$ cat src/rtl/core_daddr_utlb_pkg.sv
// Shared types for the data-side translation stage: CSR views, main-TLB response, micro-TLB entry.
// Pure declarations and one helper; no timing or backpressure of its own.
// The helper builds the fixed-attribute result used by direct and window translations.
package core_daddr_utlb_pkg;

    typedef struct packed {
        logic       da;
        logic [1:0] datm;
        logic [1:0] plv;
    } crmd_t;

    // en gates the window; a cleared DMW would otherwise claim segment 0
    typedef struct packed {
        logic       en;
        logic [2:0] vseg;
        logic [2:0] pseg;
        logic [1:0] mat;
        logic [1:0] plv;
    } dmw_t;

    typedef struct packed {
        crmd_t crmd;
        dmw_t  dmw0;
        dmw_t  dmw1;
    } csr_t;

    typedef struct packed {
        logic        found;
        logic [3:0]  index;
        logic [5:0]  ps;
        logic [19:0] ppn;
        logic        v;
        logic        d;
        logic [1:0]  mat;
        logic [1:0]  plv;
        logic        dmw;
    } tlb_s_resp_t;

    typedef struct packed {
        logic        valid;
        logic [19:0] vtag;
        tlb_s_resp_t resp;
    } utlb_entry_t;

    typedef enum logic {
        UTLB_IDLE = 1'b0,
        UTLB_REQ  = 1'b1
    } utlb_state_e;

    localparam logic [5:0] PS_4K = 6'd12;
    localparam logic [5:0] PS_2M = 6'd21;
    localparam logic [5:0] PS_4M = 6'd22;

    function automatic tlb_s_resp_t direct_resp(input logic [19:0] ppn, input logic [1:0] mat,
                                                input logic [1:0] plv, input logic keep_hi);
        tlb_s_resp_t r;
        r       = '0;
        r.found = 1'b1;
        r.v     = 1'b1;
        r.d     = 1'b1;
        r.dmw   = 1'b1;
        r.ps    = PS_4K;
        r.ppn   = {(keep_hi ? ppn[19:17] : 3'b000), ppn[16:0]};
        r.mat   = mat;
        r.plv   = plv;
        return r;
    endfunction

endpackage

$ cat src/rtl/core_utlb_match.sv
// Page-size-masked tag compare for one micro-TLB entry.
// Purely combinational, zero latency.
// No backpressure; evaluated every cycle.
module core_utlb_match
    import core_daddr_utlb_pkg::*;
(
    input  logic        valid,
    input  logic [19:0] vtag,
    input  logic [5:0]  ps,
    input  logic [19:0] vpn,
    output logic        hit
);

    logic [19:0] mask;

    always_comb begin
        case (ps)
            PS_2M:   mask = 20'hFFE00;
            PS_4M:   mask = 20'hFFC00;
            default: mask = 20'hFFFFF;
        endcase
    end

    assign hit = valid && (((vpn ^ vtag) & mask) == 20'h0);

endmodule

$ cat src/rtl/core_daddr_utlb.sv
// Data-side M0 translation (DA, DMW0/1, micro-TLB) registered into M1, with main-TLB refill on miss.
// Hit: 1 cycle. Miss: ready_o low from miss cycle until the edge after the refill handshake (>=2 cycles).
// Holds M1 while m1_stall_i or a refill is in flight; refill uses valid/ready, dropped only by flush/reset.
module core_daddr_utlb
    import core_daddr_utlb_pkg::*;
#(
    parameter int ENTRY_NUM        = 4,
    parameter int ENABLE_TLB       = 1,
    parameter int SUPPORT_32_PADDR = 0
) (
    input  logic        clk,
    input  logic        rst_n,
    input  logic        valid_i,
    input  logic [31:0] vaddr_i,
    input  logic        m1_stall_i,
    output logic        ready_o,
    input  csr_t        csr_i,
    input  logic        flush_trans_i,
    output logic [19:0] vppn_o,
    output logic        tlb_req_valid_o,
    input  logic        tlb_req_ready_i,
    input  tlb_s_resp_t tlb_resp_i,
    output tlb_s_resp_t tlb_raw_result_o
);

    localparam int   IW      = (ENTRY_NUM > 1) ? $clog2(ENTRY_NUM) : 1;
    localparam logic TLB_ON  = (ENABLE_TLB != 0);
    localparam logic KEEP_HI = (SUPPORT_32_PADDR != 0);

    utlb_entry_t          entries_q [ENTRY_NUM];
    logic [ENTRY_NUM-1:0] hit_vec;
    logic [IW-1:0]        hit_idx, wr_idx, rr_q;
    logic                 any_hit, dmw0_hit, dmw1_hit, m0_miss, refill;
    tlb_s_resp_t          m0_res, res_q;
    logic [19:0]          vpn_q;
    logic                 miss_q;
    utlb_state_e          fsm_q, fsm_d;
    logic                 unused_offset;

    assign unused_offset = ^vaddr_i[11:0];

    for (genvar g = 0; g < ENTRY_NUM; g++) begin : g_match
        core_utlb_match u_match (
            .valid (entries_q[g].valid),
            .vtag  (entries_q[g].vtag),
            .ps    (entries_q[g].resp.ps),
            .vpn   (vaddr_i[31:12]),
            .hit   (hit_vec[g])
        );
    end

    // Lowest index wins on multiple hits; lowest invalid index is the preferred victim.
    always_comb begin
        hit_idx = '0;
        any_hit = 1'b0;
        wr_idx  = rr_q;
        for (int i = ENTRY_NUM - 1; i >= 0; i--) begin
            if (hit_vec[i]) begin
                hit_idx = IW'(i);
                any_hit = 1'b1;
            end
            if (!entries_q[i].valid) wr_idx = IW'(i);
        end
    end

    assign dmw0_hit = csr_i.dmw0.en && (vaddr_i[31:29] == csr_i.dmw0.vseg);
    assign dmw1_hit = csr_i.dmw1.en && (vaddr_i[31:29] == csr_i.dmw1.vseg);

    // Entries are about to be invalidated on flush, so a concurrent lookup must not trust them.
    always_comb begin
        m0_res  = '0;
        m0_miss = 1'b0;
        if (csr_i.crmd.da)
            m0_res = direct_resp(vaddr_i[31:12], csr_i.crmd.datm, csr_i.crmd.plv, KEEP_HI);
        else if (dmw0_hit)
            m0_res = direct_resp({csr_i.dmw0.pseg, vaddr_i[28:12]}, csr_i.dmw0.mat,
                                 csr_i.dmw0.plv, KEEP_HI);
        else if (dmw1_hit)
            m0_res = direct_resp({csr_i.dmw1.pseg, vaddr_i[28:12]}, csr_i.dmw1.mat,
                                 csr_i.dmw1.plv, KEEP_HI);
        else if (TLB_ON && any_hit && !flush_trans_i)
            m0_res = entries_q[hit_idx].resp;
        else
            m0_miss = TLB_ON && valid_i;
    end

    always_comb begin
        fsm_d           = fsm_q;
        tlb_req_valid_o = 1'b0;
        refill          = 1'b0;
        case (fsm_q)
            UTLB_IDLE: begin
                if (TLB_ON && miss_q && !flush_trans_i) fsm_d = UTLB_REQ;
            end
            UTLB_REQ: begin
                tlb_req_valid_o = 1'b1;
                if (flush_trans_i) begin
                    fsm_d = UTLB_IDLE;
                end else if (tlb_req_ready_i) begin
                    refill = 1'b1;
                    fsm_d  = UTLB_IDLE;
                end
            end
            default: fsm_d = UTLB_IDLE;
        endcase
    end

    always_ff @(posedge clk or negedge rst_n) begin
        if (!rst_n) fsm_q <= UTLB_IDLE;
        else        fsm_q <= fsm_d;
    end

    always_ff @(posedge clk or negedge rst_n) begin
        if (!rst_n) begin
            res_q  <= '0;
            vpn_q  <= '0;
            miss_q <= 1'b0;
        end else if (refill) begin
            res_q  <= tlb_resp_i;
            miss_q <= 1'b0;
        end else if (fsm_q == UTLB_IDLE && !m1_stall_i) begin
            res_q  <= m0_res;
            vpn_q  <= vaddr_i[31:12];
            miss_q <= m0_miss;
        end
    end

    // Not-found responses are forwarded only; caching them would hide the refill exception.
    always_ff @(posedge clk or negedge rst_n) begin
        if (!rst_n) begin
            for (int i = 0; i < ENTRY_NUM; i++) entries_q[i] <= '0;
            rr_q <= '0;
        end else if (flush_trans_i) begin
            for (int i = 0; i < ENTRY_NUM; i++) entries_q[i].valid <= 1'b0;
        end else if (refill && tlb_resp_i.found) begin
            entries_q[wr_idx].valid <= 1'b1;
            entries_q[wr_idx].vtag  <= vpn_q;
            entries_q[wr_idx].resp  <= tlb_resp_i;
            rr_q                    <= rr_q + IW'(1);
        end
    end

    assign ready_o          = !miss_q;
    assign vppn_o           = vpn_q;
    assign tlb_raw_result_o = res_q;

endmodule

$ cat config.mk
export PLATFORM = asap7
export DESIGN_NAME = core_daddr_utlb
export DESIGN_NICKNAME = d
export VERILOG_FILES = /design/src/rtl/core_daddr_utlb_pkg.sv /design/src/rtl/core_utlb_match.sv /design/src/rtl/core_daddr_utlb.sv
export SDC_FILE = /design/constraint.sdc
export NUM_CORES = 1
export LEC_CHECK = 0
export BUFFER_PORTS_ARGS = -buffer_cell BUFx2_ASAP7_75t_R
export CORE_MARGIN = 2
export CORE_UTILIZATION = 60
export CORNER = BC
export DETAILED_ROUTE_END_ITERATION = 8
export GPL_ROUTABILITY_DRIVEN = 0
export GPL_TIMING_DRIVEN = 0
export PLACE_DENSITY_LB_ADDON = 0.25
export SLEW_MARGIN = 0
export SYNTH_ARGS = -nofsm -noshare
export SYNTH_HDL_FRONTEND = slang
export SYNTH_HIERARCHICAL = 1
export SYNTH_MINIMUM_KEEP_SIZE = 0
export SYNTH_SLANG_ARGS = --single-unit
$ cat constraint.sdc
# times in ps, capacitances in fF
create_clock -name clk -period 423 [get_ports clk]
set_clock_uncertainty 10 [all_clocks]
set_input_delay 84.6 -clock clk [delete_from_list [all_inputs] [get_ports clk]]
set_output_delay 84.6 -clock clk [all_outputs]
set_load 1 [all_outputs]
### Yosys cells after proc, flatten, opt, wreduce, memory -nomap -nowiden

Cells that the tools add are included.

| word-level totals | value |
|---|---|
| flip-flop bits (word level) | 298 |
| word-level logic and storage cells | 159 |

| operators by class | value |
|---|---|
| add/sub/neg operators | 1 |
| magnitude comparators | 3 |
| equality and inequality tests | 10 |
| muxes and demuxes | 53 |
| bitwise gates (word level) | 13 |
| reductions and logical operators | 22 |

Operator list:

| kind | number |
|---|---|
| 236-bit bitwise mux | 3 |
| 59-bit demux with 2-bit select | 3 |
| 38-bit 2-to-1 mux | 9 |
| 236-bit 2-to-1 mux | 1 |
| 59-bit binary-select mux with 2-bit select | 1 |
| 20-bit AND | 4 |
| 20-bit zero test | 4 |
| 10-bit case mux with 2 select lines | 4 |
| 20-bit XOR | 4 |
| 59-bit 2-to-1 mux | 1 |
| 58-bit 2-to-1 mux | 1 |
| 6-bit by 5-bit equality test with 1-bit output, second input constant | 8 |
| 1-bit 2-to-1 mux | 21 |
| 2-bit 2-to-1 mux | 8 |
| 1-bit logical AND | 11 |
| 3-bit equality test | 2 |
| 3-bit greater-or-equal comparator, second input constant | 2 |
| 2-bit inverter with 3-bit output | 2 |
| 2-bit AND reduction | 2 |
| 2-bit nonzero test | 2 |
| 1-bit zero test | 3 |
| 3-bit by 1-bit < comparator with 1-bit output, second input constant | 1 |
| 1-bit inverter | 3 |
| 2-bit by 1-bit adder with 2-bit output, second input constant | 1 |
| 1-bit case mux with 2 select lines | 1 |

### Depth between registers and ports, before layout

Gate-level depths: netlist (run 1).

| logic depth | value |
|---|---|
| depth in word-level cells | 19 |
| gate-level depth with buffers | 14 |

### Modules after synthesis

The synthesis (run 1) kept the hierarchy.

By module, submodules not included:

| module | times used | cells an instance | area each (um2) | sequential area each (um2) |
|---|---|---|---|---|
| core_daddr_utlb | 1 | 1444 | 213.028 | 112.966 |
| core_utlb_match at g_match[1].u_match ... | 3 | 34 | 4.549 | 0.000 |
| core_utlb_match at g_match[0].u_match | 1 | 38 | 4.709 | 0.000 |

### Worst setup path after synthesis (run 1)

No wires, ideal clock.

| timing | value |
|---|---|
| path kind | input to register |
| from | input vaddr_i[27] |
| to | register res_q (netlist bit tlb_raw_result_o[14]) |
| arrival | 318.9 ps |
| data required time | 398.3 ps |
| slack | 79.4 ps |
| stages | 13 |
| buffers on the path | 2 |
| cell sequence | XNOR2x1 -> OA21x2 -> AND4x1 -> AND3x1 -> AND5x2 -> NOR2x2 -> AO21x1 -> BUFx6f -> NOR3x2 -> AND3x4 -> BUFx3 -> OA21x2 -> OA22x2 |

| on the way | value |
|---|---|
| elaborated cells between the ends (all ways) | 35 |
| classes of those cells | mux (17); bitwise (9); reduce/logical (9) |

RTL lines:

| element | RTL line | source |
|---|---|---|
| start: declaration | core_daddr_utlb.sv:14 | `input logic [31:0] vaddr_i,` |
| 20-bit XOR (*) | core_utlb_match.sv:24 | `assign hit = valid && (((vpn ^ vtag) & mask) == 20'h0);` |
| 20-bit AND (*) | core_utlb_match.sv:24 |  |
| 20-bit zero test (*) | core_utlb_match.sv:24 |  |
| 1-bit logical AND (*) | core_utlb_match.sv:24 |  |
| named net hit_vec[0] | core_daddr_utlb.sv:31 | `logic [ENTRY_NUM-1:0] hit_vec;` |
| 2-bit 2-to-1 mux | core_daddr_utlb.sv:58 | `if (hit_vec[i]) begin` |
| 2-bit inverter with 3-bit output (implied by the code) | core_daddr_utlb.sv:82 | `m0_res = entries_q[hit_idx].resp;` |
| 59-bit binary-select mux with 2-bit select | core_daddr_utlb.sv:82 |  |
| 38-bit 2-to-1 mux (implied by the code) (2 in series) | core_daddr_utlb.sv:82 |  |
| 38-bit 2-to-1 mux (*) | core_daddr_utlb.sv:81 | `else if (TLB_ON && any_hit && !flush_trans_i)` |
| 38-bit 2-to-1 mux (*) | core_daddr_utlb.sv:78 | `else if (dmw1_hit)` |
| 38-bit 2-to-1 mux (*) | core_daddr_utlb.sv:75 | `else if (dmw0_hit)` |
| 38-bit 2-to-1 mux (*) | core_daddr_utlb.sv:73 | `if (csr_i.crmd.da)` |
| 38-bit 2-to-1 mux (*) | core_daddr_utlb.sv:121 | `end else if (fsm_q == UTLB_IDLE && !m1_stall_i) begin` |
| 38-bit 2-to-1 mux (*) | core_daddr_utlb.sv:118 | `end else if (refill) begin` |
| end signal: assignment | core_daddr_utlb.sv:119 | `res_q <= tlb_resp_i;` |
| end signal: assignment | core_daddr_utlb.sv:122 | `res_q <= m0_res;` |
| end: declaration | core_daddr_utlb.sv:34 | `tlb_s_resp_t m0_res, res_q;` |

Mark *: on every way through the listed nets, which the timed path passes. The rest lies on a longest branch. The select of a mux whose other input is x is not followed.
A chain may end at the register's enable or synchronous reset.

### Worst setup path after layout (run 1)

| timing | value |
|---|---|
| from | register, netlist name entries_q[116] |
| to | register res_q (netlist bit tlb_raw_result_o[5]) |

| on the way | value |
|---|---|
| longest elaborated chain between the ends | 17 |
| elaborated cells between the ends (all ways) | 21 |
| classes of those cells | mux (15); bitwise (3); reduce/logical (3) |

RTL lines:

| element | RTL line |
|---|---|
| 20-bit XOR (*) | core_utlb_match.sv:24 |
| 20-bit AND (*) | core_utlb_match.sv:24 |
| 20-bit zero test (*) | core_utlb_match.sv:24 |
| 1-bit logical AND (*) | core_utlb_match.sv:24 |
| named net hit_vec[2] | core_daddr_utlb.sv:31 |
| 2-bit 2-to-1 mux (3 in series) | core_daddr_utlb.sv:58 |
| 2-bit inverter with 3-bit output (implied by the code) | core_daddr_utlb.sv:82 |
| 59-bit binary-select mux with 2-bit select | core_daddr_utlb.sv:82 |
| 38-bit 2-to-1 mux (implied by the code) (2 in series) | core_daddr_utlb.sv:82 |
| 38-bit 2-to-1 mux (*) | core_daddr_utlb.sv:81 |
| 38-bit 2-to-1 mux (*) | core_daddr_utlb.sv:78 |
| 38-bit 2-to-1 mux (*) | core_daddr_utlb.sv:75 |
| 38-bit 2-to-1 mux (*) | core_daddr_utlb.sv:73 |
| 38-bit 2-to-1 mux (*) | core_daddr_utlb.sv:121 |
| 38-bit 2-to-1 mux (*) | core_daddr_utlb.sv:118 |

Marked as above.

==> results of run 1 <==
worst paths after layout:
kind                       cells after the start                   to  slack (ps)
min in group clk                               2               miss_q          19
max reg2reg                                   13  tlb_raw_result_o[5]          56
max                                           13  tlb_raw_result_o[5]          56
min                                            1  tlb_raw_result_o[5]           5
min reg2reg                                    1        entries_q[37]          28
max in group asynchronous                      2       entries_q[191]         240
synth_stat cells, types with 3 or more instances:
library cell	number	area, µm²
NOR2x2	4	0.583
AND3x1	56	4.90
XNOR2x2	55	8.82
AO32x1	5	0.583
OR2x6	3	0.525
AO221x1	10	1.46
NAND2x1	77	6.74
DFFASRHQNx1	298	113
OAI21x1	4	0.467
OA22x2	14	2.04
OA21x2	134	13.7
AOI21x1	14	1.63
AND5x1	3	0.350
OR3x1	54	4.72
INVx1	239	10.5
XNOR2x1	28	4.90
BUFx3	14	1.22
AND2x2	39	3.41
AND4x1	23	2.35
AO21x1	229	20.0
NOR2x1	86	7.52
OA211x2	62	7.23
BUFx2	73	5.32
OA222x2	6	1.05
AO222x2	18	3.15
BUFx6f	10	1.46
OR2x2	3	0.262
registers in the layout, summed over array words and instances (netlist names):
name              cells
miss_q                1
rr_q                  2
entries_q           236
vppn_o               20
tlb_raw_result_o     38
fsm_q                 1
power groups by stage:
stage | combinational (mW) | sequential, mW | clock (mW)
floorplan | 0.559 | 1.09 | 0
global placement | 0.709 | 1.11 | 0
detailed placement | 0.719 | 1.10 | 0
CTS | 0.723 | 1.08 | 0.959
global route | 0.757 | 1.09 | 0.997
finish | 0.728 | 1.08 | 0.964
worst reg2reg max path, stage by stage (launching register included):
cell,delay (ps)
DFFASRHQNx1,40
INVx1,14
XNOR2x1,18
AND4x1,27
AND5x1,35
OA21x2,20
BUFx6f,17
INVx4,10
AOI21x1,35
NOR2x2,27
BUFx2,33
AO221x1,31
AOI21x1,9
OA222x2,26
stage by stage:
step	setup slack (ps)	instances	TNS [ps]	instance area [µm²]	power, mW
after floorplan	79.4	1881	0	244	1.65
after global placement	-61.3	2169	-12331	259	1.82
after detailed placement	0.895	2171	0	260	1.82
after CTS	63.4	2234	0	270	2.76
after global routing	52.5	2234	0	270	2.84
final	55.9	2234	0	270	2.77
metal layers:
layer  global-route usage, %  vias up
M7                         0        -
M6                         0        0
M5                      2.98        4
M4                      4.11      168
M3                      26.3     1803
M2                      30.1     9510
M1                         -     5919
cell type report:
class	count	area share, %
Timing Repair Buffer	146	4.16
Buffer	98	3.06
Clock buffer	62	3.57
Tap cell	144	1.56
Multi-Input combinational cell	945	36.9
Sequential cell	298	41.9
Inverter	242	3.95
Clock inverter	1	0.119
Tie cell	298	4.83
kinds of logic (layout without fill, tap and decap cells):
logic type	after synthesis	count (layout)	share of synthesized area, %
buf+inv	340	549	8.18
other cells	1	298	0.0189
compound gates	501	501	22.6
flops	298	298	48.8
simple gates	360	360	14.4
xor+xnor	84	84	6.00
==> impl_results.md, run 1 <==
- Status: complete, no violations
- Synth cell types: 46
- Area of the multi-input gates: 99.5 µm²
- Clk root buf: BUFx4
- Commonest non-fill, non-tap cells in the layout: DFFASRHQNx1, TIEHIx1, INVx1
- Pwr Density: 10,300 mW/mm²
- Tcrit/Tclk final: 86.8%
- Critical Path RT: 470 ps
- Final max-slew violation count: 0
- Clock share of power: 34.8%
- Combinational Power Share: 26.3%
- Number of I/O pins: 163
- Sequential power share: 39.0%
- R2R Path Start: entries_q[116]
- Grt ovf: 0
- Total Nets Final: 2,168
- NetSw: 807 µW
- CP max stage cell: DFFASRHQNx1
- CTS tree: done
- Fill count: 1,954
- Area Overhead vs Synth: 16.6%
- Starting DRT DRC Count: 505
- H-tree Lvls: 2
- Total iterations of the first detailed-routing run: 5
- Top Metal Used: M6
- Ant diodes: 0
- Async set-or-reset flop fraction in the synthesized netlist: 100%
- WL M4: 1100 µm
- Worst path max stage delay: 40 ps
- WP data arrival: 414 ps
- Port Buffers: 144
- #FFs+latches synth: 298
- Final core utilization: 71.0%
- Post_cts resized: 0
- Final Hold Viols: 0
- Worst-path clk slew: 12 ps
- CP Class: register to register
- Num CTS Buffers: 36
- M3 wire len: 2980 µm
- Setup Fix Bufs, Post-CTS: 0
- Worst Path Max Fanout: 10
- Post-Route WL: 6130 µm
- Die height: 23.6 µm
- Min-delay worst type: primary input to asynchronous set/reset pin
- Critical path's top delay family: compound AO/OA/AOI/OAI gates
- Avg Inst Size Synth: 0.146 µm²
- Worst-Skew Late Latency: 74 ps
- Clock Path Buffers: 3
- Critical path startpoint: entries_q[116]
- Worst-margin pin slew: 235 ps
- RSZ-0062 raised after global routing: false
- Cell repeated most along the worst path: AOI21x1
- Max Fclk: 2720 MHz
- Largest net degree at the start of global routing: 105
- Share of cells above drive strength 1: 31.6%
- Final ANT Viol Nets: 0
- Startpoint types: register
- Clock sink count: 298
- Min cycle time layout: 367 ps
- Routed M2 length: 1850 µm
- Residual DRC count: 0
- Max-cap violation count: 0
- Crit end category: register
- Post-Syn Instances: 1,584
- Final hold slack: 4.75 ps
- DP HPWL: 4480 µm
- Die ar.: 559 µm²
- WP buf/inv: 4
- Core area: 380 µm²
- Critical-path cell list: INVx1, XNOR2x1, AND4x1, AND5x1, OA21x2, BUFx6f, INVx4, AOI21x1, NOR2x2, BUFx2, AO221x1, AOI21x1, OA222x2
- Yosys warning count: 36
- Final Setup Violations: 0
- Net Sw Frac: 29.1%
- CTS Hold Bufs: 0
- Avg Vias per Cell: 7.79
- Worst VDD drop: 3.37 mV
- Via count: 17.4k
- Rel. slew slack: 26.7%
- Initial Utilization: 60.9%
- Synth Flop Type: DFFASRHQNx1
- Sequential-to-total area share from yosys stat: 48.8%
- Syn Std Cell Area: 231 µm²
- Register area: 113 µm²
- Cell internal pwr: 1.96 mW
- WL/cell: 2.75 µm
- Static Leak: 146 nW
- Core Rows: 72
- First-pass GRT wire length: 9050 µm
- Die width: 23.6 µm
- Total track usage: 12.9%
- Number of global-route vias before repair: 15.3k
Power figures use the tool's default switching activity.
==> inputs of run 2 (changes only) <==
- CORE_UTILIZATION: 60 -> 54
- clock period: 423 -> 300 ps (I/O delays scaled with it)
==> run 2 against run 1 <==
The flow now finishes with violations (setup timing). Power up 39%. First-iteration DRC count down 3.4%. Utilization down 6.0 points. Non-clock buffer count up 61. Maximum frequency up 7.6%. Sequential cell count unchanged. Sequential share of layout area down 0.79 points. Global-route usage down 0.78 points. Worst setup slack worse by 97 ps. Register-to-register slack worse by 97 ps. Die area up 9.2%. Critical path type unchanged.
==> impl_results.md, run 2 (synthesis results as in run 1) <==
- Worst VDD drop: 4.84 mV (+44%)
- Avg Vias per Cell: 7.74 (-0.61%)
- Port Buffers: 144 (unchanged)
- Final Hold Viols: 0 (unchanged)
- WP data arrival: 398 ps (-15 ps)
- CTS tree: done
- CP Class: register to register
- Max-cap violation count: 0 (unchanged)
- Place WS: -82.5 ps (-83.4 ps)
- Clock Path Buffers: 3 (unchanged)
- Total iterations of the first detailed-routing run: 4 (-1)
- WL/cell: 2.76 µm (+0.39%)
- Share of cells above drive strength 1: 33.7% (+2.0 points)
- Cells on worst reg2reg path: 12 (-1)
- First-pass GRT wire length: 9320 µm (+2.9%)
- Starting DRT DRC Count: 488 (-3.4%)
- Max Fclk: 2930 MHz (+7.6%)
- RSZ-0062 raised after global routing: true
- Final max-slew violation count: 0 (unchanged)
- Placed cells: 2,180 (+0.41%)
- Total Nets Final: 2,229 (+2.8%)
- Min cycle time layout: 341 ps (-25.8 ps)
- Worst-Skew Late Latency: 74 ps (about the same)
- Largest net degree at the start of global routing: 101 (-3.8%)
- Pwr Density: 14,000 mW/mm² (+36%)
- Final ANT Viol Nets: 0 (unchanged)
- Hold_sp: valid_i
- Static Leak: 151 nW (+3.6%)
- Worst-path clk slew: 12 ps (about the same)
- Final core utilization: 64.9% (-6.0 points)
- Tcrit/Tclk final: 114% (+27 points)
- Startpoint types: register
- Clk root buf: BUFx4
- Commonest non-fill, non-tap cells in the layout: DFFASRHQNx1, TIEHIx1, BUFx2
- Clock sink count: 298 (unchanged)
- Core Rows: 76 (+5.6%)
- Number of I/O pins: 163 (unchanged)
- Ant diodes: 0 (unchanged)
- Crit Reg-Reg Endpoint: tlb_raw_result_o[17]
- Final Setup Violations: 38 (+38)
- R2R Path Start: entries_q[222]
- DP HPWL: 4550 µm (+1.6%)
- Crit end category: register
- Biggest register: entries_q
- Min-delay worst type: primary input to register
- Area Overhead vs Synth: 18.8%
- Final hold slack: 5.92 ps (+1.17 ps)
- Max reg flops: 236 (unchanged)
- Total track usage: 12.2% (-0.78 points)
- Final std cells w/o fill: 2,299 (+2.9%)
- Failing checks: setup timing
- Initial Utilization: 54.7% (-6.2 points)
- Grt ovf: 0 (unchanged)
- Die height: 24.7 µm (+4.5%)
- Via count: 17.8k (+2.3%)
- Num CTS Buffers: 36 (unchanged)
- Worst Hold End: miss_q
- Number of global-route vias before repair: 15.7k (+2.1%)
- Critical Path RT: 357 ps (-113 ps)
- Core area: 423 µm² (+11%)
- Rel. slew slack: 29.2% (+2.5 points)
- H-tree Lvls: 2 (unchanged)
- Status: finished with violations
- Post-Route WL: 6340 µm (+3.3%)
- Worst reg-to-reg setup slack: -41 ps (-97 ps)
- Hold Path Stages: 3
- Die width: 24.7 µm (+4.5%)
- Residual DRC count: 0 (unchanged)
- Worst Path Max Fanout: 10 (unchanged)
- Final WS setup: -41.3 ps (-97.2 ps)
- Worst-margin pin slew: 226 ps (-8.12 ps)
- Die ar.: 610 µm² (+9.2%)
==> run 2: cell types whose count changed in the layout (fill, tap and decap cells not counted), sizes merged <==
cell | previous run | this run
BUF | 306 | 364
CKINVDC | 1 | 0
==> run 2: area by class of cell <==
class | count | area [µm²]
Tie cell | 298 | 13.0
Fill cell | 2200 | 148
Multi-Input combinational cell | 945 | 99.5
Buffer | 97 | 8.68
Clock buffer | 59 | 8.91
Timing Repair Buffer | 208 | 16.7
Sequential cell | 298 | 113
Tap cell | 152 | 4.43
Inverter | 242 | 10.7
==> run 2: where the power goes <==
group | internal [mW] | total [mW] | switching, mW
logic | 0.559 | 1.06 | 0.497
registers | 1.42 | 1.52 | 0.0980
clock network | 0.740 | 1.27 | 0.534
==> run 2: critical path, stage by stage, from the launching register on <==
cell and delay [ps]:
DFFASRHQNx1 39, INVx1 12, XNOR2x2 22, AND4x1 22, AND4x1 25, AO21x1 17
AND5x2 32, BUFx3 28, NOR2x2 20, BUFx2 29, OA211x2 32, OA21x2 18
OA22x2 18
==> run 2: metrics by stage <==
stage          power, mW  cell area [µm²]  TNS (ps)
5_1_grt             3.95              275     -1549
4_1_cts             3.84              274     -1167
2_1_floorplan       2.32              245      -404
3_3_place_gp        2.56              260    -45643
6_report            3.85              275     -1334
3_5_place_dp        2.56              261     -2800
==> run 2: how the worst max path moves through the flow <==
stage / startpoint / end / slack (ps) / cells past startpoint
floorplan: vaddr_i[27] / tlb_raw_result_o[28] / -15 / 13
global placement: rst_n / tlb_raw_result_o[17] / -157 / 1
detailed placement: vaddr_i[31] / tlb_raw_result_o[8] / -82 / 13
CTS: entries_q[221] / tlb_raw_result_o[27] / -37 / 14
global route: entries_q[218] / tlb_raw_result_o[17] / -45 / 12
finish: entries_q[222] / tlb_raw_result_o[17] / -41 / 12
==> run 2: metal layers <==
layer | vias up | wire [µm] | track usage, %
M7 | - | 0 | 0
M6 | 0 | 0 | 0
M5 | 2 | 181 | 2.30
M4 | 154 | 1020 | 4.00
M3 | 1699 | 3120 | 25.2
M2 | 9906 | 2010 | 28.0
M1 | 6040 | - | -
==> run 2: timing repair <==
action                                  CTS  global route
setup buffers                            13             7
endpoints found under the hold margin   122             1
hold buffers                             40             1
pin swaps                                 5            14
gates resized for setup                  19             7
cloned                                    2             0
endpoints found under the setup margin   38            38
